`config.mk`:
```
export PLATFORM = ihp-sg13g2
export DESIGN_NAME = issue_queue_flat
export DESIGN_NICKNAME = d
export VERILOG_FILES = /design/src/rtl/tortoise_pkg.sv /design/src/rtl/issue_queue_if.sv /design/src/rtl/issue_compact.sv /design/src/rtl/issue_queue.sv /design/src/flat_wrapper.sv
export SDC_FILE = /design/constraint.sdc
export NUM_CORES = 1
export LEC_CHECK = 0
export BUFFER_PORTS_ARGS = -buffer_cell sg13g2_buf_4
export CORE_MARGIN = 18
export CORE_UTILIZATION = 45
export CTS_CLUSTER_DIAMETER = 40
export DETAILED_ROUTE_END_ITERATION = 10
export PLACE_DENSITY = 0.7
export SLEW_MARGIN = 20
export SYNTH_ARGS = -nofsm -noshare
export SYNTH_HDL_FRONTEND = slang
export SYNTH_SLANG_ARGS = --single-unit
export TNS_END_PERCENT = 5
```
`constraint.sdc`:
```
create_clock -name clk_i -period 1.87 [get_ports clk_i]
set_input_delay 0.187 -clock clk_i [delete_from_list [all_inputs] [get_ports clk_i]]
set_output_delay 0.187 -clock clk_i [all_outputs]
set_load 0.02 [all_outputs]
```
`src/rtl/tortoise_pkg.sv`:
```
// -----------------------------------------------------------------------------
// tortoise_pkg
// Shared core types and defaults used by the decoder, the issue queue and the
// ScoreBoard.
//   scoreboard_entry_t  : one decoded instruction, with a per-slot valid bit
//   INSTR_PER_FETCH     : instructions per decoded group
//   DEFAULT_ISSUE_WIDTH : default number of issue lanes
//   DEFAULT_DEPTH       : default issue queue capacity
// -----------------------------------------------------------------------------
package tortoise_pkg;

    localparam int unsigned INSTR_PER_FETCH     = 2;
    localparam int unsigned DEFAULT_ISSUE_WIDTH = 2;
    localparam int unsigned DEFAULT_DEPTH       = 8;

    typedef struct packed {
        logic        valid;
        logic [31:0] pc;
        logic [7:0]  op;
    } scoreboard_entry_t;

endpackage

```
`src/rtl/issue_queue_if.sv`:
```
// -----------------------------------------------------------------------------
// issue_queue_if
// Bundles the decoder-side load handshake and the ScoreBoard-side issue lanes
// of the issue queue.
//   instr_valid_i / instr_i / instr_load_o : decoded group offer and accept
//   issue_valid_o / issue_instr_o          : in-order issue lanes
//   issue_ack_i                            : lanes consumed this cycle
//   count_o                                : queue occupancy
// modport slave  : the issue queue
// modport master : the decoder/ScoreBoard side driving it
// -----------------------------------------------------------------------------
interface issue_queue_if #(
    parameter int unsigned NR_ENTRIES  = tortoise_pkg::INSTR_PER_FETCH,
    parameter int unsigned ISSUE_WIDTH = tortoise_pkg::DEFAULT_ISSUE_WIDTH,
    parameter int unsigned DEPTH       = tortoise_pkg::DEFAULT_DEPTH
);
    import tortoise_pkg::*;

    logic                                instr_valid_i;
    logic                                instr_load_o;
    scoreboard_entry_t [NR_ENTRIES-1:0]  instr_i;
    logic [ISSUE_WIDTH-1:0]              issue_valid_o;
    scoreboard_entry_t [ISSUE_WIDTH-1:0] issue_instr_o;
    logic [ISSUE_WIDTH-1:0]              issue_ack_i;
    logic [$clog2(DEPTH+1)-1:0]          count_o;

    modport slave (
        input  instr_valid_i, instr_i, issue_ack_i,
        output instr_load_o, issue_valid_o, issue_instr_o, count_o
    );

    modport master (
        output instr_valid_i, instr_i, issue_ack_i,
        input  instr_load_o, issue_valid_o, issue_instr_o, count_o
    );

endinterface

```
`src/rtl/issue_compact.sv`:
```
// -----------------------------------------------------------------------------
// issue_compact
// Combinational left-packer: moves the valid slots of a decoded group to the
// low positions, keeping slot order, and reports how many there are.
//   i_instr  : NR_ENTRIES slots, slot 0 oldest, per-slot .valid
//   o_packed : valid slots packed from position 0 upwards, rest zero
//   o_count  : number of valid slots
// -----------------------------------------------------------------------------
module issue_compact import tortoise_pkg::*; #(
    parameter int unsigned NR_ENTRIES = INSTR_PER_FETCH
) (
    input  scoreboard_entry_t [NR_ENTRIES-1:0] i_instr,
    output scoreboard_entry_t [NR_ENTRIES-1:0] o_packed,
    output logic [$clog2(NR_ENTRIES+1)-1:0]    o_count
);
    localparam int unsigned NW = $clog2(NR_ENTRIES + 1);

    logic [NR_ENTRIES-1:0] w_valid;
    // w_prefix[s] = number of valid slots older than s = destination of slot s
    logic [NW-1:0]         w_prefix [NR_ENTRIES];

    for (genvar gi = 0; gi < NR_ENTRIES; gi++) begin : g_slot
        localparam logic [NR_ENTRIES-1:0] OLDER_MASK = NR_ENTRIES'((1 << gi) - 1);
        assign w_valid[gi]  = i_instr[gi].valid;
        assign w_prefix[gi] = NW'($countones(w_valid & OLDER_MASK));
    end

    assign o_count = NW'($countones(w_valid));

    always_comb begin
        o_packed = '0;
        for (int p = 0; p < NR_ENTRIES; p++) begin
            for (int s = p; s < NR_ENTRIES; s++) begin
                if (w_valid[s] && (w_prefix[s] == NW'(p))) begin
                    o_packed[p] = i_instr[s];
                end
            end
        end
    end

endmodule

```
`src/rtl/issue_queue.sv`:
```
// -----------------------------------------------------------------------------
// issue_queue
// Circular queue between decoder and ScoreBoard. Decoded groups are compacted
// on entry (invalid slots dropped); the oldest ISSUE_WIDTH instructions are
// presented in order on the issue lanes and retired by in-order acks.
//   clk_i        : clock
//   rst_i        : synchronous active-high reset
//   flush_i      : discard all buffered instructions
//   debug_mode_i : freeze the queue (no load, no issue)
//   bus          : issue_queue_if.slave (load handshake, issue lanes, count)
// -----------------------------------------------------------------------------
module issue_queue import tortoise_pkg::*; #(
    parameter int unsigned NR_ENTRIES  = INSTR_PER_FETCH,
    parameter int unsigned ISSUE_WIDTH = DEFAULT_ISSUE_WIDTH,
    parameter int unsigned DEPTH       = DEFAULT_DEPTH
) (
    input  logic         clk_i,
    input  logic         rst_i,
    input  logic         flush_i,
    input  logic         debug_mode_i,
    issue_queue_if.slave bus
);
    localparam int unsigned PW = $clog2(DEPTH);
    localparam int unsigned CW = $clog2(DEPTH + 1);
    localparam int unsigned NW = $clog2(NR_ENTRIES + 1);
    localparam int unsigned IW = $clog2(ISSUE_WIDTH + 1);

    if (((DEPTH & (DEPTH - 1)) != 0) || (DEPTH < NR_ENTRIES) || (DEPTH < ISSUE_WIDTH)) begin : g_bad_params
        $error("issue_queue: DEPTH must be a power of two and >= NR_ENTRIES and >= ISSUE_WIDTH");
    end

    scoreboard_entry_t                  r_mem [DEPTH];
    logic [PW-1:0]                      r_head;
    logic [PW-1:0]                      r_tail;
    logic [CW-1:0]                      r_count;

    scoreboard_entry_t [NR_ENTRIES-1:0] w_packed;
    logic [NW-1:0]                      w_n_valid;
    logic [NW-1:0]                      w_n_loaded;
    logic [CW-1:0]                      w_free;
    logic                               w_load;
    logic [ISSUE_WIDTH-1:0]             w_issue_valid;
    logic [ISSUE_WIDTH-1:0]             w_acked;
    logic [ISSUE_WIDTH-1:0]             w_pop_mask;
    logic [IW-1:0]                      w_pop_n;
    logic [CW:0]                        w_count_sum;
    logic [CW-1:0]                      w_count_next;

    issue_compact #(.NR_ENTRIES(NR_ENTRIES)) u_compact (
        .i_instr  (bus.instr_i),
        .o_packed (w_packed),
        .o_count  (w_n_valid)
    );

    // Room is judged on the registered count only: a pop in the same cycle
    // does not open space for the incoming group. This also guarantees the
    // write region never overlaps the entries being popped.
    assign w_free     = CW'(DEPTH) - r_count;
    assign w_load     = bus.instr_valid_i & ~rst_i & ~flush_i & ~debug_mode_i
                      & (w_free >= CW'(NR_ENTRIES));
    assign w_n_loaded = w_load ? w_n_valid : '0;

    assign bus.instr_load_o = w_load;
    assign bus.count_o      = r_count;

    // Zero-latency lanes: lane k is a direct view of entry head+k.
    for (genvar gi = 0; gi < ISSUE_WIDTH; gi++) begin : g_lane
        logic [PW-1:0] w_idx;
        assign w_idx             = r_head + PW'(gi);
        assign w_issue_valid[gi] = (CW'(gi) < r_count) & ~debug_mode_i;
        assign bus.issue_instr_o[gi] = w_issue_valid[gi] ? r_mem[w_idx] : '0;
    end

    assign bus.issue_valid_o = w_issue_valid;
    assign w_acked           = bus.issue_ack_i & w_issue_valid;

    // Only the leading run of acked lanes retires; anything after a gap stays.
    always_comb begin
        logic run;
        run        = 1'b1;
        w_pop_mask = '0;
        w_pop_n    = '0;
        for (int k = 0; k < ISSUE_WIDTH; k++) begin
            run           = run & w_acked[k];
            w_pop_mask[k] = run;
            w_pop_n       = w_pop_n + IW'(run);
        end
    end

    assign w_count_sum  = {1'b0, r_count} + (CW+1)'(w_n_loaded);
    assign w_count_next = CW'(w_count_sum - (CW+1)'(w_pop_n));

    always_ff @(posedge clk_i) begin
        if (rst_i || flush_i) begin
            r_head  <= '0;
            r_tail  <= '0;
            r_count <= '0;
            for (int e = 0; e < DEPTH; e++) begin
                r_mem[e] <= '0;
            end
        end else if (!debug_mode_i) begin
            for (int k = 0; k < ISSUE_WIDTH; k++) begin
                if (w_pop_mask[k]) begin
                    r_mem[r_head + PW'(k)] <= '0;
                end
            end
            for (int s = 0; s < NR_ENTRIES; s++) begin
                if (NW'(s) < w_n_loaded) begin
                    r_mem[r_tail + PW'(s)] <= w_packed[s];
                end
            end
            r_head  <= r_head + PW'(w_pop_n);
            r_tail  <= r_tail + PW'(w_n_loaded);
            r_count <= w_count_next;
        end
    end

    // Out-of-order ack: the later lanes are ignored, reported as a warning.
    a_ack_in_order: assert property (@(posedge clk_i) disable iff (rst_i)
        (w_acked & ~w_pop_mask) == '0)
        else $warning("issue_queue: ack after an unacknowledged lane ignored");

    a_no_overflow: assert property (@(posedge clk_i) disable iff (rst_i || flush_i || debug_mode_i)
        w_count_sum <= (CW+1)'(DEPTH));

    a_no_underflow: assert property (@(posedge clk_i) disable iff (rst_i || flush_i || debug_mode_i)
        w_count_sum >= (CW+1)'(w_pop_n));

endmodule

```
`src/flat_wrapper.sv`:
```
// flat-port wrapper written by rule: the top's interface ports become plain ports
module issue_queue_flat import tortoise_pkg::*;
#(
    parameter int unsigned NR_ENTRIES  = INSTR_PER_FETCH,
    parameter int unsigned ISSUE_WIDTH = DEFAULT_ISSUE_WIDTH,
    parameter int unsigned DEPTH       = DEFAULT_DEPTH
)
  (clk_i, rst_i, flush_i, debug_mode_i, bus_instr_valid_i, bus_instr_i, bus_issue_ack_i, bus_instr_load_o, bus_issue_valid_o, bus_issue_instr_o, bus_count_o);
  issue_queue_if #(.NR_ENTRIES(NR_ENTRIES), .ISSUE_WIDTH(ISSUE_WIDTH), .DEPTH(DEPTH)) bus_i ();
  input  logic clk_i;
  input  logic rst_i;
  input  logic flush_i;
  input  logic debug_mode_i;
  input wire logic [$bits(bus_i.instr_valid_i)-1:0] bus_instr_valid_i;
  input wire logic [$bits(bus_i.instr_i)-1:0] bus_instr_i;
  input wire logic [$bits(bus_i.issue_ack_i)-1:0] bus_issue_ack_i;
  output wire logic [$bits(bus_i.instr_load_o)-1:0] bus_instr_load_o;
  output wire logic [$bits(bus_i.issue_valid_o)-1:0] bus_issue_valid_o;
  output wire logic [$bits(bus_i.issue_instr_o)-1:0] bus_issue_instr_o;
  output wire logic [$bits(bus_i.count_o)-1:0] bus_count_o;
  assign bus_i.instr_valid_i = bus_instr_valid_i;
  assign bus_i.instr_i = bus_instr_i;
  assign bus_i.issue_ack_i = bus_issue_ack_i;
  assign bus_instr_load_o = bus_i.instr_load_o;
  assign bus_issue_valid_o = bus_i.issue_valid_o;
  assign bus_issue_instr_o = bus_i.issue_instr_o;
  assign bus_count_o = bus_i.count_o;
  issue_queue #(.NR_ENTRIES(NR_ENTRIES), .ISSUE_WIDTH(ISSUE_WIDTH), .DEPTH(DEPTH)) u_core (.clk_i(clk_i), .rst_i(rst_i), .flush_i(flush_i), .debug_mode_i(debug_mode_i), .bus(bus_i));
endmodule
```
`ihp-sg13g2_excerpts/config.mk`:
```
# From ihp-sg13g2/config.mk (excerpt)
# A value set with ?= is a default, which the design's own settings replace.
export DONT_USE_CELLS += \
sg13g2_lgcp_1 \
sg13g2_sighold \
sg13g2_slgcp_1 \
sg13g2_dfrbp_2
export CORE_MARGIN ?= 17.5
export PLACE_DENSITY ?= 0.65
export MIN_ROUTING_LAYER    ?= Metal2
export MAX_ROUTING_LAYER    ?= Metal5
```
`ihp-sg13g2_excerpts/tech.lef`:
```
# From ihp-sg13g2/lef/sg13g2_tech.lef (excerpt)
LAYER Metal2
  TYPE ROUTING ;
  DIRECTION VERTICAL ;
  PITCH 0.48 ;
  WIDTH 0.20 ;
END Metal2
LAYER Metal3
  TYPE ROUTING ;
  DIRECTION HORIZONTAL ;
  PITCH 0.42 ;
  WIDTH 0.20 ;
END Metal3
LAYER Metal4
  TYPE ROUTING ;
  DIRECTION VERTICAL ;
  PITCH 0.48 ;
  WIDTH 0.20 ;
END Metal4
LAYER Metal5
  TYPE ROUTING ;
  DIRECTION HORIZONTAL ;
  PITCH 0.42 ;
  WIDTH 0.20 ;
END Metal5
# From ihp-sg13g2/lef/sg13g2_stdcell.lef (excerpt)
SITE CoreSite
  CLASS CORE ;
  SIZE 0.48 BY 3.78 ;
END CoreSite
```
`ihp-sg13g2_excerpts/setRC.tcl`:
```
# From ihp-sg13g2/setRC.tcl (excerpt)
# kohm/um and pF/um, for estimates until the routed wires are extracted.
set_layer_rc -layer Metal2 -resistance 2.53519E-03 -capacitance 1.69121E-04
set_layer_rc -layer Metal3 -resistance 1.54329E-03 -capacitance 1.82832E-04
set_layer_rc -layer Metal4 -resistance 6.31424E-04 -capacitance 1.66454E-04
set_layer_rc -layer Metal5 -resistance 6.84051E-04 -capacitance 8.57431E-05
set_wire_rc -signal -resistance 2.07259E-03 -capacitance 1.73072E-04
set_wire_rc -clock -resistance 2.48603E-03 -capacitance 1.44812E-04
```
`ihp-sg13g2_excerpts/cells.lib`:
```
/* An excerpt, not the whole library; the values are those that the flow read. It holds, for a
   selection of cell families, the type with the most total area after synthesis (run 1). It also
   covers part of the worst setup path after layout (run 1). Some of that path's arcs have their
   delay table, with only the index points near the path's slews and loads. Where several tables fit
   an arc's edges, the slowest sets its delay; tables that set no delay on this path are left out.
   Everything else is left out. */
/* ihp-sg13g2/lib/sg13g2_stdcell_typ_1p20V_25C.lib */
library (sg13g2_stdcell_typ_1p20V_25C) {
  delay_model : table_lookup;
  capacitive_load_unit (1,pf);
  leakage_power_unit : "1pW";
  time_unit : "1ns";
  voltage_unit : "1V";
  input_threshold_pct_fall : 50;
  input_threshold_pct_rise : 50;
  nom_temperature : 25;
  nom_voltage : 1.2;
  output_threshold_pct_fall : 50;
  output_threshold_pct_rise : 50;
  slew_lower_threshold_pct_fall : 20;
  slew_lower_threshold_pct_rise : 20;
  slew_upper_threshold_pct_fall : 80;
  slew_upper_threshold_pct_rise : 80;
  operating_conditions (sg13g2_stdcell_typ_1p20V_25C) {
    process : 1;
    temperature : 25;
    voltage : 1.2;
  }
  lu_table_template (TIMING_DELAY_7x7ds1) {
    variable_1 : input_net_transition;
    variable_2 : total_output_net_capacitance;
  }
  cell (sg13g2_a221oi_1) {
    area : 14.5152;
    pin (Y) {
      direction : "output";
      function : "!((A1*A2)+(B1*B2)+C1)";
      timing () {
        related_pin : "B2";
        timing_sense : negative_unate;
        timing_type : combinational;
        when : "(A1 * !A2 * B1 * !C1)";
        cell_fall (TIMING_DELAY_7x7ds1) {
          index_1 ("0.0966, 0.174");
          index_2 ("0.001, 0.0234, 0.039");
          values ( \
            "0.0800068, 0.18212, 0.247017", \
            "0.100425, 0.214726, 0.282057" \
          );
        }
      }
    }
    pin (A1) {
      direction : "input";
      capacitance : 0.00296655;
    }
    pin (A2) {
      direction : "input";
      capacitance : 0.00300247;
    }
    pin (B1) {
      direction : "input";
      capacitance : 0.00292453;
    }
    pin (B2) {
      direction : "input";
      capacitance : 0.00302059;
    }
    pin (C1) {
      direction : "input";
      capacitance : 0.0028559;
    }
  }
  cell (sg13g2_a22oi_1) {
    area : 10.8486;
    cell_leakage_power : 138.865;
    pin (Y) {
      direction : "output";
      function : "!((A1*A2)+(B1*B2))";
    }
    pin (A1) {
      direction : "input";
      capacitance : 0.00310361;
    }
    pin (A2) {
      direction : "input";
      capacitance : 0.00309569;
    }
    pin (B1) {
      direction : "input";
      capacitance : 0.00303787;
    }
    pin (B2) {
      direction : "input";
      capacitance : 0.00301539;
    }
  }
  cell (sg13g2_and3_1) {
    area : 12.7008;
    pin (X) {
      direction : "output";
      function : "(A*B*C)";
      timing () {
        related_pin : "C";
        timing_sense : positive_unate;
        timing_type : combinational;
        cell_fall (TIMING_DELAY_7x7ds1) {
          index_1 ("0.0186, 0.0966");
          index_2 ("0.001, 0.0234, 0.039");
          values ( \
            "0.0691248, 0.127808, 0.163167", \
            "0.107598, 0.167, 0.202496" \
          );
        }
      }
    }
    pin (A) {
      direction : "input";
      capacitance : 0.00253572;
    }
    pin (B) {
      direction : "input";
      capacitance : 0.00251441;
    }
    pin (C) {
      direction : "input";
      capacitance : 0.00252248;
    }
  }
  cell (sg13g2_dfrbpq_1) {
    area : 48.9888;
    cell_leakage_power : 510.516;
    pin (Q) {
      direction : "output";
      function : "IQ";
      timing () {
        related_pin : "CLK";
        timing_sense : non_unate;
        timing_type : rising_edge;
        cell_rise (TIMING_DELAY_7x7ds1) {
          index_1 ("0.0186, 0.0966");
          index_2 ("0.0234, 0.039");
          values ( \
            "0.221556, 0.264872", \
            "0.259702, 0.303134" \
          );
        }
      }
    }
    pin (CLK) {
      direction : "input";
      capacitance : 0.00276968;
    }
    pin (D) {
      direction : "input";
      capacitance : 0.00141962;
    }
    pin (RESET_B) {
      direction : "input";
      capacitance : 0.00508666;
    }
    ff (IQ,IQN) {
      clear : "RESET_B'";
      clocked_on : "CLK";
      next_state : "D";
    }
  }
  cell (sg13g2_mux4_1) {
    area : 38.1024;
    cell_leakage_power : 464.975;
    pin (X) {
      direction : "output";
      function : "(A0*(!S0*!S1))+(A1*(S0*!S1))+(A2*(!S0*S1))+(A3*(S0*S1))";
    }
    pin (A0) {
      direction : "input";
      capacitance : 0.0027824;
    }
    pin (A1) {
      direction : "input";
      capacitance : 0.00275974;
    }
    pin (A2) {
      direction : "input";
      capacitance : 0.00278105;
    }
    pin (A3) {
      direction : "input";
      capacitance : 0.00284281;
    }
    pin (S0) {
      direction : "input";
      capacitance : 0.00824878;
    }
    pin (S1) {
      direction : "input";
      capacitance : 0.00501805;
    }
  }
  cell (sg13g2_nand2_1) {
    area : 7.2576;
    cell_leakage_power : 81.2456;
    pin (Y) {
      direction : "output";
      function : "!(A*B)";
      timing () {
        related_pin : "A";
        timing_sense : negative_unate;
        timing_type : combinational;
        cell_rise (TIMING_DELAY_7x7ds1) {
          index_1 ("0.0186, 0.0966, 0.174");
          index_2 ("0.001, 0.0234");
          values ( \
            "0.022718, 0.0868603", \
            "0.0437056, 0.129513", \
            "0.0541793, 0.163308" \
          );
        }
      }
    }
    pin (A) {
      direction : "input";
      capacitance : 0.00288593;
    }
    pin (B) {
      direction : "input";
      capacitance : 0.00297812;
    }
  }
  cell (sg13g2_o21ai_1) {
    area : 9.072;
    cell_leakage_power : 126.64;
    pin (Y) {
      direction : "output";
      function : "!((A1+A2)*B1)";
    }
    pin (A1) {
      direction : "input";
      capacitance : 0.00337155;
    }
    pin (A2) {
      direction : "input";
      capacitance : 0.0033406;
    }
    pin (B1) {
      direction : "input";
      capacitance : 0.00320963;
    }
  }
}
```
; ---- Cells and area after synthesis (run 1), for the excerpt's cell types
[synth_cells_by_type]
columns = cell, count, total_area_um2
row1 = dfrbpq_1, 341, 16705.2
row2 = mux4_1, 164, 6248.8
row3 = nand2_1, 497, 3607.0
row4 = a22oi_1, 323, 3504.1
row5 = o21ai_1, 137, 1242.9
row6 = and3_1, 7, 88.9
row7 = a221oi_1, 3, 43.5
row8 = types not in the excerpt (31), 845, 8496.8
row9 = all cells, 2317, 39937.2

; ---- Worst setup path after layout (run 1), arc by arc
; Extracted parasitics: loads include the wires, and delays are computed at the effective capacitance, not at the whole load.
[layout_path_start]
path_type = reg2reg
launch_clk_at_ns = 0.3216
[layout_arcs]
columns = cell, arc, edges, input_wire_delay_ns, input_transition_ns, output_load_pF, arc_delay_ns
row1 = dfrbpq_1, CLK to Q, rise to rise, 0.0000, 0.0197, 0.0362, 0.2573
row2 = nor2b_1, B_N to Y, rise to rise, 0.0005, 0.1518, 0.0126, 0.1890
row3 = a221oi_1, B2 to Y, rise to fall, 0.0001, 0.1309, 0.0115, 0.1394
row4 = buf_2, A to X, fall to fall, 0.0001, 0.1174, 0.0400, 0.1573
row5 = and3_1, C to X, fall to fall, 0.0005, 0.0750, 0.0281, 0.1665
row6 = nor2_2, B to Y, fall to rise, 0.0006, 0.0946, 0.0137, 0.0969
row7 = and3_2, C to X, rise to rise, 0.0002, 0.0820, 0.0525, 0.2463
row8 = buf_1, A to X, rise to rise, 0.0013, 0.1264, 0.0632, 0.2681
row9 = nand2_1, B to Y, rise to fall, 0.0005, 0.2614, 0.0039, 0.1023
row10 = nand2_1, A to Y, fall to rise, 0.0000, 0.0624, 0.0097, 0.0641
[layout_capture]
t_arrival_ns = 2.0127
required_ns = 2.0737
slack_ns = 0.0610

==> results of run 1 <==
==> synthesized netlist by cell type, types with 7 or more instances <==
cell and number:
dfrbpq_1 341, a22oi_1 323, xnor2_1 11, buf_4 33, a21oi_1 90, nor3_1 8
inv_1 136, buf_8 34, o21ai_1 137, nand2_2 162, nand2b_1 50, and3_1 7
or2_1 7, nor2_1 27, buf_1 161, mux4_1 164, buf_16 13, nand2_1 497
nand3_1 8, buf_2 62
==> cells by family after synthesis <==
kind of cell              Yosys count
muxes                             164
buffers and inverters             440
other                               1
and+or+nand+nor                   803
xor gates and xnor gates           12
AOI/OAI and AO/OA                 556
DFF                               341
==> worst reg2reg max path: cells and delay by family (launching register included) <==
family | cells | stage delay, ns
and+or+nand+nor | 6 | 0.87
buffers and inverters | 2 | 0.43
DFF | 1 | 0.26
AOI/OAI and AO/OA | 1 | 0.14
==> what timing repair did <==
item,in CTS,in global routing
endpoints found under the hold margin,0,0
setup buffers,3,1
pin swaps,2,2
gates resized for setup,29,41
endpoints found under the setup margin,79,222
==> metrics by stage <==
step           instances  hold WS [ns]  instance area [um2]
2_1_floorplan       2657         0.270                42400
3_3_place_gp        2869         0.280                44200
3_5_place_dp        2869         0.288                44200
4_1_cts             3029         0.181                49600
5_1_grt             3030         0.181                49800
6_report            3030         0.238                49800
==> sequential cells by signal, summed over array words and instances (netlist names), named ones only <==
signal              cells
u_core.bus.count_o      4
u_core.r_mem          328
u_core.r_tail           3
u_core.r_head           3
==> power groups by stage <==
stage               combinational [mW]  clock [mW]  sequential (mW)
floorplan                        0.542           0             10.0
finish                           0.771        12.0             9.94
global route                     0.832        12.3             9.94
CTS                              0.738        12.0             9.94
global placement                 0.723           0             10.0
detailed placement               0.731           0             10.0
==> per-layer routing <==
metal   wire [um]  vias up  track usage [%]
Metal1          -     9573                -
Metal2      51200     9659             29.8
Metal3      48500     1057             20.0
Metal4       7980       20            0.771
Metal5        353        -           0.0397
==> area by class of cell <==
class                           count  area, um2
Clock inverter                     38        278
Fill cell                        4635      38000
Clock buffer                      119       5050
Tie cell                          341       2470
Inverter                          137        748
Timing Repair Buffer              519       5570
Sequential cell                   341      16700
Multi-Input combinational cell   1535      18900
==> worst paths after layout <==
path | start | to | slack, ns
setup / recovery | u_core.bus.count_o[3] | u_core.r_mem[7][31] | 0.06
hold / removal | bus_instr_i[59] | u_core.r_mem[6][18] | 0.24
setup reg to reg | u_core.bus.count_o[3] | u_core.r_mem[7][31] | 0.06
hold reg to reg | u_core.r_mem[3][21] | u_core.r_mem[3][21] | 0.29
==> impl_metrics.tcl, run 1 <==
set metrics [dict create \
    status "finished, violations left" \
    violations "fanout limit" \
    slew_headroom_pct 75.5 \
    worstMarginPinSlew_ns 0.615 \
    postSynthCellCount 2317 \
    netlist_area_um2 39900 \
    drive_gt1_share_pct 21.2 \
    worstSetupEndpointType "flip-flop" \
    crit_path_cell_trace "nor2b_1 -> a221oi_1 -> buf_2 -> and3_1 -> nor2_2 -> and3_2 -> buf_1 -> nand2_1 -> nand2_1" \
    worst-path-max-fanout 8 \
    tns_ns 0 \
    die_w_um 334 \
    htree_levels 4 \
    routabilityCongestion 0.531 \
    grt_max_degree 17 \
    p_int_mw 18.9 \
    pwr-share-comb_pct 3.4 \
    p_switching_mw 3.82 \
    overflow 0 \
    synth_simple_gate_area_share_pct 17.0 \
    final_common_cell "nand2_1" \
    cap_violations 0 \
    clock_latency_ns 0.34 \
    num_rows 78 \
    yosys-top-cells-area "dfrbpq_1 42%, mux4_1 16%, nand2_1 9.0%" \
    clock.fmax_ghz 0.553 \
    synth_compound_area_share_pct 14.1 \
    cp_common_cell "nand2_1" \
    power_mw 22.7 \
    crit_path_top_delay_cell "buf_1" \
    critPathRequiredTime_ns 2.07 \
    setup_violations 0 \
    io_pins 178 \
    cts_buffers 96 \
    grt_usage_pct 12.4 \
    hold_buffers 0 \
    drv_fanout 1 \
    synth-xor-area-share_pct 0.436 \
    clockBufferDepth 3 \
    routedWlPerCell_um 35.6 \
    grt_pass1_vias 19900 \
    power-per-cell-area_nw_per_um2 456 \
    worstRegToRegCells 9 \
    fin_skew_ns 0.0169 \
    numClockSinks 341 \
    vdd_drop_max_uv 12400 \
    pre_cts_ws_ns -0.0649 \
    antenna_found_initial 0 \
    synth_top_area_share_pct 41.8 \
    synth_comb_area_leader "simple AND/OR/NAND/NOR gates" \
    synth.largest_area_cell "dfrbpq_1" \
    grt_setup_unrepaired "true" \
    clkPwrFrac_pct 52.8 \
    setup_slack_ns 0.0610 \
    slew_viol_final 0 \
    ant_nets 0 \
    drc 0 \
    area_growth_pct 24.6 \
    crit_family "simple AND/OR/NAND/NOR gates" \
    slowest_delay_ns 0.27 \
    routed_wl_mm 108 \
    cp_data_arrival_time_ns 2.01 \
    fin_crit_sh_pct 96.7 \
    cts-root-buf "buf_16" \
    dp_hpwl_mm 81.1 \
    hold_path_depth 4 \
    p_seq_share_pct 43.8 \
    syn_area_per_cell_um2 17.2 \
    period_needed_ns 1.81 \
    diodes 0 \
    yosys_warnings 1 \
    port_buffers 177 \
    cp-start-kind "flip-flop" \
    synthMuxAreaShare_pct 15.6 \
    tap_cells 0 \
    viasPerCell 6.70 \
    synthDistinctLibCells 38 \
    firstDrtPassIters 5 \
    dieHeight_um 334 \
    cts_tree "built" \
    path_class "reg2reg" \
    initial_utilization_pct 45.5 \
    final_util_pct 56.7 \
    ys_seq_area_share_pct 41.8 \
    mostFrequentLayoutCells "496 x nand2_1, 341 x tiehi, 339 x dfrbpq_1" \
    core_area_um2 87700 \
    vias 20300 \
    grt_pass1_wl_mm 159 \
    nets 3060 \
    hold_viol 0 \
    crit_buf_inv 2 \
    ys_ff_latch 341 \
    die_area_um2 112000 \
    crit_cells 9 \
    p_sw_share_pct 16.9 \
    drt_first_iter_violations 1698 \
    min_path_type "in2reg" \
    p_leak_nw 2720 \
    cts.clk_slew.worst_paths_ns 0.02 \
    synth_ff_type "dfrbpq_1" \
]
(Power assumes the default switching activity.)
==> inputs of run 2 (changes only) <==
Settings changed: CTS_CLUSTER_DIAMETER 40 to 150, REMOVE_ABC_BUFFERS set to 1.
==> run 2 against run 1 <==
Effect of this change: the flow now finishes without violations; hold slack better by 0.038 ns; utilization down 2.7 points; fmax up 1.2%; die area stayed put; sequential share of layout area grew 1.7 points; first-iteration DRC count is 14% lower; largest power group is now sequential cells; final cell count fell by 2.9%; register-to-register slack better by 0.02 ns; clock skew decreased by 0.010 ns; critical endpoint is now u_core.r_mem[5][34]; critical path depth stayed put.
==> impl_metrics.tcl, run 2 (synthesis gave the netlist of run 1 again) <==
set metrics [dict create \
    status "finished, final reports clean" \
    fin_crit_sh_pct 95.6 \
    cap_violations 0 \
    grt_pass1_wl_mm 156 \
    final_common_cell "nand2_1" \
    worst-path-max-fanout 8 \
    die_w_um 334 \
    slew_headroom_pct 78.7 \
    min_path_type "in2reg" \
    cp-start-kind "flip-flop" \
    worstSetupEndpointType "flip-flop" \
    grt_setup_unrepaired "true" \
    reg2reg_from "u_core.bus.count_o[2]" \
    firstDrtPassIters 5 \
    p_leak_nw 2810 \
    p_seq_share_pct 56.8 \
    cts-root-buf "buf_16" \
    drv_fanout 0 \
    initial_utilization_pct 45.5 \
    mostFrequentLayoutCells "496 x nand2_1, 341 x tiehi, 334 x dfrbpq_1" \
    worstMarginPinSlew_ns 0.534 \
    use_metal3_pct 19.7 \
    numClockSinks 341 \
    setup_slack_ns 0.0824 \
    nets 3028 \
    cts_buffers 52 \
    num_rows 78 \
    clockBufferDepth 3 \
    die_area_um2 112000 \
    fin_skew_ns 0.00663 \
    area_growth_pct 18.6 \
    grt_usage_pct 12.1 \
    overflow 0 \
    pre_cts_ws_ns -0.0486 \
    routed_wl_mm 106 \
    port_buffers 177 \
    antenna_found_initial 0 \
    slowest_delay_ns 0.25 \
    ant_nets 0 \
    crit_start "u_core.bus.count_o[2]" \
    tap_cells 0 \
    io_pins 178 \
    hold_viol 0 \
    r2r_end "u_core.r_mem[5][34]" \
    cts_tree "built" \
    final_util_pct 54.0 \
    drc 0 \
    grtUsagemetal2_pct 28.9 \
    drt_first_iter_violations 1458 \
    critPathRequiredTime_ns 2.03 \
    power-per-cell-area_nw_per_um2 369 \
    cp_data_arrival_time_ns 1.94 \
    path_class "reg2reg" \
    grtUsagemetal4_pct 0.566 \
    endpoint "u_core.r_mem[5][34]" \
    grt_pass1_vias 19600 \
    place_area_um2 44500 \
    reg2reg_slack_ns 0.08 \
    p_switching_mw 2.87 \
    dp_hpwl_mm 82.2 \
    instances_no_fill 2943 \
    clkPwrFrac_pct 38.9 \
    top_register "u_core.r_mem" \
    slew_viol_final 0 \
    clock_latency_ns 0.28 \
    dieHeight_um 334 \
    vias 19700 \
    viasPerCell 6.70 \
    drive_gt1_share_pct 19.2 \
    setup_violations 0 \
    cts.clk_slew.worst_paths_ns 0.03 \
    p_sw_share_pct 16.4 \
    finalInstanceArea_um2 47400 \
    vdd_drop_max_uv 13300 \
    holdWs_ns 0.275 \
    hold_buffers 0 \
    pwr-share-comb_pct 4.4 \
    routabilityCongestion 0.518 \
    htree_levels 3 \
    routedWlPerCell_um 35.9 \
    crit_path_cell_trace "nor2b_1 -> a221oi_1 -> nand2_2 -> nor4_2 -> buf_2 -> buf_2 -> buf_1 -> a22oi_1 -> nand2_2" \
    power_mw 17.5 \
    crit_path_top_delay_cell "nor4_2" \
    grt_max_degree 9 \
    grt_busiest_layer "Metal2" \
    period_needed_ns 1.79 \
    worstRegToRegCells 9 \
    diodes 0 \
    largest_reg_flops 328 \
    p_int_mw 14.6 \
    clock.fmax_ghz 0.559 \
    tns_ns 0 \
    dpl.cell_count 2876 \
    core_area_um2 87700 \
]
==> run 2: critical path, delay by kind of cell, from the launching register on <==
family	cells	cell delay (ns)
simple gates	4	0.57
buf+inv	3	0.55
compound gates	2	0.33
flops	1	0.21
==> run 2: what timing repair did <==
| item | 4_1_cts | 5_1_grt |
|---|---|---|
| pin swaps | 2 | 6 |
| setup endpoints to repair | 105 | 291 |
| endpoints found under the hold margin | 0 | 0 |
| resized for setup | 22 | 38 |
| setup buffers | 5 | 4 |
==> run 2: layer usage <==
| layer | wire (um) | up-vias |
|---|---|---|
| Metal5 | 122 | - |
| Metal4 | 5960 | 4 |
| Metal3 | 48100 | 851 |
| Metal2 | 51500 | 9428 |
| Metal1 | - | 9434 |
==> run 2: layout make-up <==
type / instances / area, um2
fillers: 4769 / 40400
tie cells: 341 / 2470
repair buffers: 531 / 5910
inverters: 137 / 748
flip-flops and latches: 341 / 16700
multi-input cells: 1535 / 18900
clock buffers: 58 / 2610
==> run 2: worst min-delay path by stage <==
stage | start | slack, ns | endpoint | cells past startpoint
2_1_floorplan | u_core.r_mem[3][0] | 0.27 | u_core.r_mem[3][0] | 2
3_3_place_gp | u_core.r_mem[7][13] | 0.28 | u_core.r_mem[7][13] | 2
3_5_place_dp | u_core.r_mem[7][26] | 0.29 | u_core.r_mem[7][26] | 2
4_1_cts | bus_instr_i[62] | 0.22 | u_core.r_mem[2][21] | 4
5_1_grt | bus_instr_i[79] | 0.25 | u_core.r_mem[6][38] | 4
6_report | bus_instr_i[62] | 0.28 | u_core.r_mem[2][21] | 4
==> run 2: power by group through the flow <==
stage | registers (mW) | logic [mW] | clock network [mW]
global placement | 10.0 | 0.725 | 0
global route | 9.93 | 0.832 | 7.04
floorplan | 10.0 | 0.322 | 0
detailed placement | 10.0 | 0.733 | 0
finish | 9.93 | 0.769 | 6.80
CTS | 9.93 | 0.736 | 6.79
==> inputs of run 3 (changes only) <==
Settings changed: GPL_TIMING_DRIVEN set to 0.
==> run 3 against run 2 <==
Effect of this change: the run now ends with setup timing unresolved; utilization up 2.6 points; routed wire length up 22%; fmax down 7.6%; global-route usage up 2.4 points; clock power up 0.9%; non-clock buffer count up 13; sequential power about the same; largest power group unchanged; highest routed layer unchanged.
==> impl_metrics.tcl, run 3 (synthesis gave the netlist of run 1 again) <==
set metrics [dict create \
    status "finished, violations left" \
    violations "setup timing" \
    grt_usage_pct 14.5 \
    vdd_drop_max_uv 30800 \
    cts_buffers 52 \
    grt_pass1_vias 20200 \
    routabilityCongestion 0.501 \
    hold_viol 0 \
    path_class "in2reg" \
    crit_path_cell_trace "buf_4 -> or2_1 -> buf_1 -> buf_1 -> nor4_1 -> and3_2 -> buf_4 -> buf_4 -> nor3_2 -> buf_8 -> buf_8 -> buf_4 -> nand2_1 -> nand2_1" \
    grt_setup_unrepaired "true" \
    drt_first_iter_violations 2310 \
    worst-path-max-fanout 8 \
    antenna_found_initial 0 \
    routed_wl_mm 129 \
    mostFrequentLayoutCells "477 x nand2_1, 341 x tiehi, 336 x dfrbpq_1" \
    vias 21200 \
    slew_viol_final 0 \
    ant_nets 0 \
    num_rows 78 \
    clockBufferDepth 3 \
    min_path_type "in2reg" \
    dp_hpwl_mm 93.0 \
    worstSetupEndpointType "flip-flop" \
    clock_latency_ns 0.28 \
    tns_ns -0.532 \
    setup_slack_ns -0.0656 \
    cts_tree "built" \
    p_leak_nw 2760 \
    initial_utilization_pct 45.5 \
    die_area_um2 112000 \
    fin_crit_sh_pct 104 \
    period_needed_ns 1.94 \
    grt_max_degree 9 \
    drv_fanout 0 \
    drive_gt1_share_pct 24.0 \
    area_growth_pct 24.3 \
    cp_data_arrival_time_ns 2.08 \
    io_pins 178 \
    diodes 0 \
    final_common_cell "nand2_1" \
    htree_levels 3 \
    numClockSinks 341 \
    power-per-cell-area_nw_per_um2 356 \
    drc 0 \
    cap_violations 0 \
    slowest_delay_ns 0.28 \
    grt_pass1_wl_mm 178 \
    cts.clk_slew.worst_paths_ns 0.02 \
    overflow 0 \
    viasPerCell 7.17 \
    crit_family "buffers and inverters" \
    power_mw 17.7 \
    fin_skew_ns 0.00544 \
    port_buffers 177 \
    critPathRequiredTime_ns 2.02 \
    crit_path_top_delay_cell "nor4_1" \
    setup_violations 26 \
    slew_headroom_pct 81.0 \
    largest_reg_flops 328 \
    dieHeight_um 334 \
    crit_buf_inv 8 \
    nets 3041 \
    tap_cells 0 \
    clock.fmax_ghz 0.517 \
    core_area_um2 87700 \
    top_register "u_core.r_mem" \
    cp_common_cell "buf_4" \
    worstMarginPinSlew_ns 0.475 \
    firstDrtPassIters 5 \
    routedWlPerCell_um 43.6 \
    cp-start-kind "input port" \
    die_w_um 334 \
    cts-root-buf "buf_16" \
]
## run 3: cell types whose count changed in the layout (fill, tap and decap cells not counted), moves of 4 or more
| cell | previous run | this run |
|---|---|---|
| nand2_1 | 496 | 477 |
| nand2_2 | 163 | 182 |
| a21oi_1 | 89 | 60 |
| buf_1 | 215 | 146 |
| buf_4 | 210 | 206 |
| buf_16 | 58 | 77 |
| buf_2 | 84 | 75 |
| buf_8 | 22 | 98 |
| a21oi_2 | 2 | 31 |
## run 3: worst paths after layout
path	from	end	slack, ns	cells after the start
setup / recovery	rst_i	u_core.r_mem[4][26]	-0.07	14
hold / removal	bus_instr_i[77]	u_core.r_mem[0][36]	0.13	3
setup reg to reg	u_core.bus.count_o[1]	u_core.r_mem[5][3]	-0.02	10
hold reg to reg	u_core.r_mem[7][36]	u_core.r_mem[7][36]	0.29	2
## run 3: per-layer routing
metal / GRT usage, % / routed length [um] / vias to the layer above
Metal5: 0.400 / 995 / -
Metal4: 2.77 / 14900 / 79
Metal3: 22.5 / 55400 / 1612
Metal2: 33.6 / 57600 / 10000
Metal1: - / - / 9473
## run 3: layout make-up
class | instances | area (um2)
Sequential cell | 341 | 16700
Timing Repair Buffer | 544 | 7930
Multi-Input combinational cell | 1535 | 19200
Clock buffer | 58 | 2610
Fill cell | 4558 | 38100
Inverter | 137 | 748
Tie cell | 341 | 2470
## run 3: through the flow
stage / area, um2 / instances / setup slack, ns / utilization (%) / hold slack (ns)
floorplan: 38800 / 2354 / -2.82 / - / 0.270
global placement: 41400 / 2531 / -7.29 / 47.2 / 0.281
detailed placement: 43800 / 2857 / -1.79 / 49.9 / 0.286
CTS: 48500 / 2939 / -0.0731 / 55.3 / 0.0662
global route: 49700 / 2956 / -0.0843 / 56.6 / 0.0707
finish: 49700 / 2956 / -0.0656 / 56.6 / 0.127
## run 3: report_power, final
group          internal [mW]  switching, mW
Sequential              9.91         0.0135
Clock                   4.47           2.38
Combinational          0.320          0.601
Total                   14.7           3.00
## run 3: worst register-to-register path, delay by kind of cell (launching register included)
family | cells | stage delay, ns
and+or+nand+nor | 4 | 0.37
buffers and inverters | 4 | 0.79
DFF | 1 | 0.20
AOI/OAI and AO/OA | 2 | 0.41
## run 3: what timing repair did
action                     4_1_cts  5_1_grt
pin swaps                       20       45
hold buffers                     0        0
setup buffers                   29       18
resized for setup              389      151
setup endpoints to repair      412      372
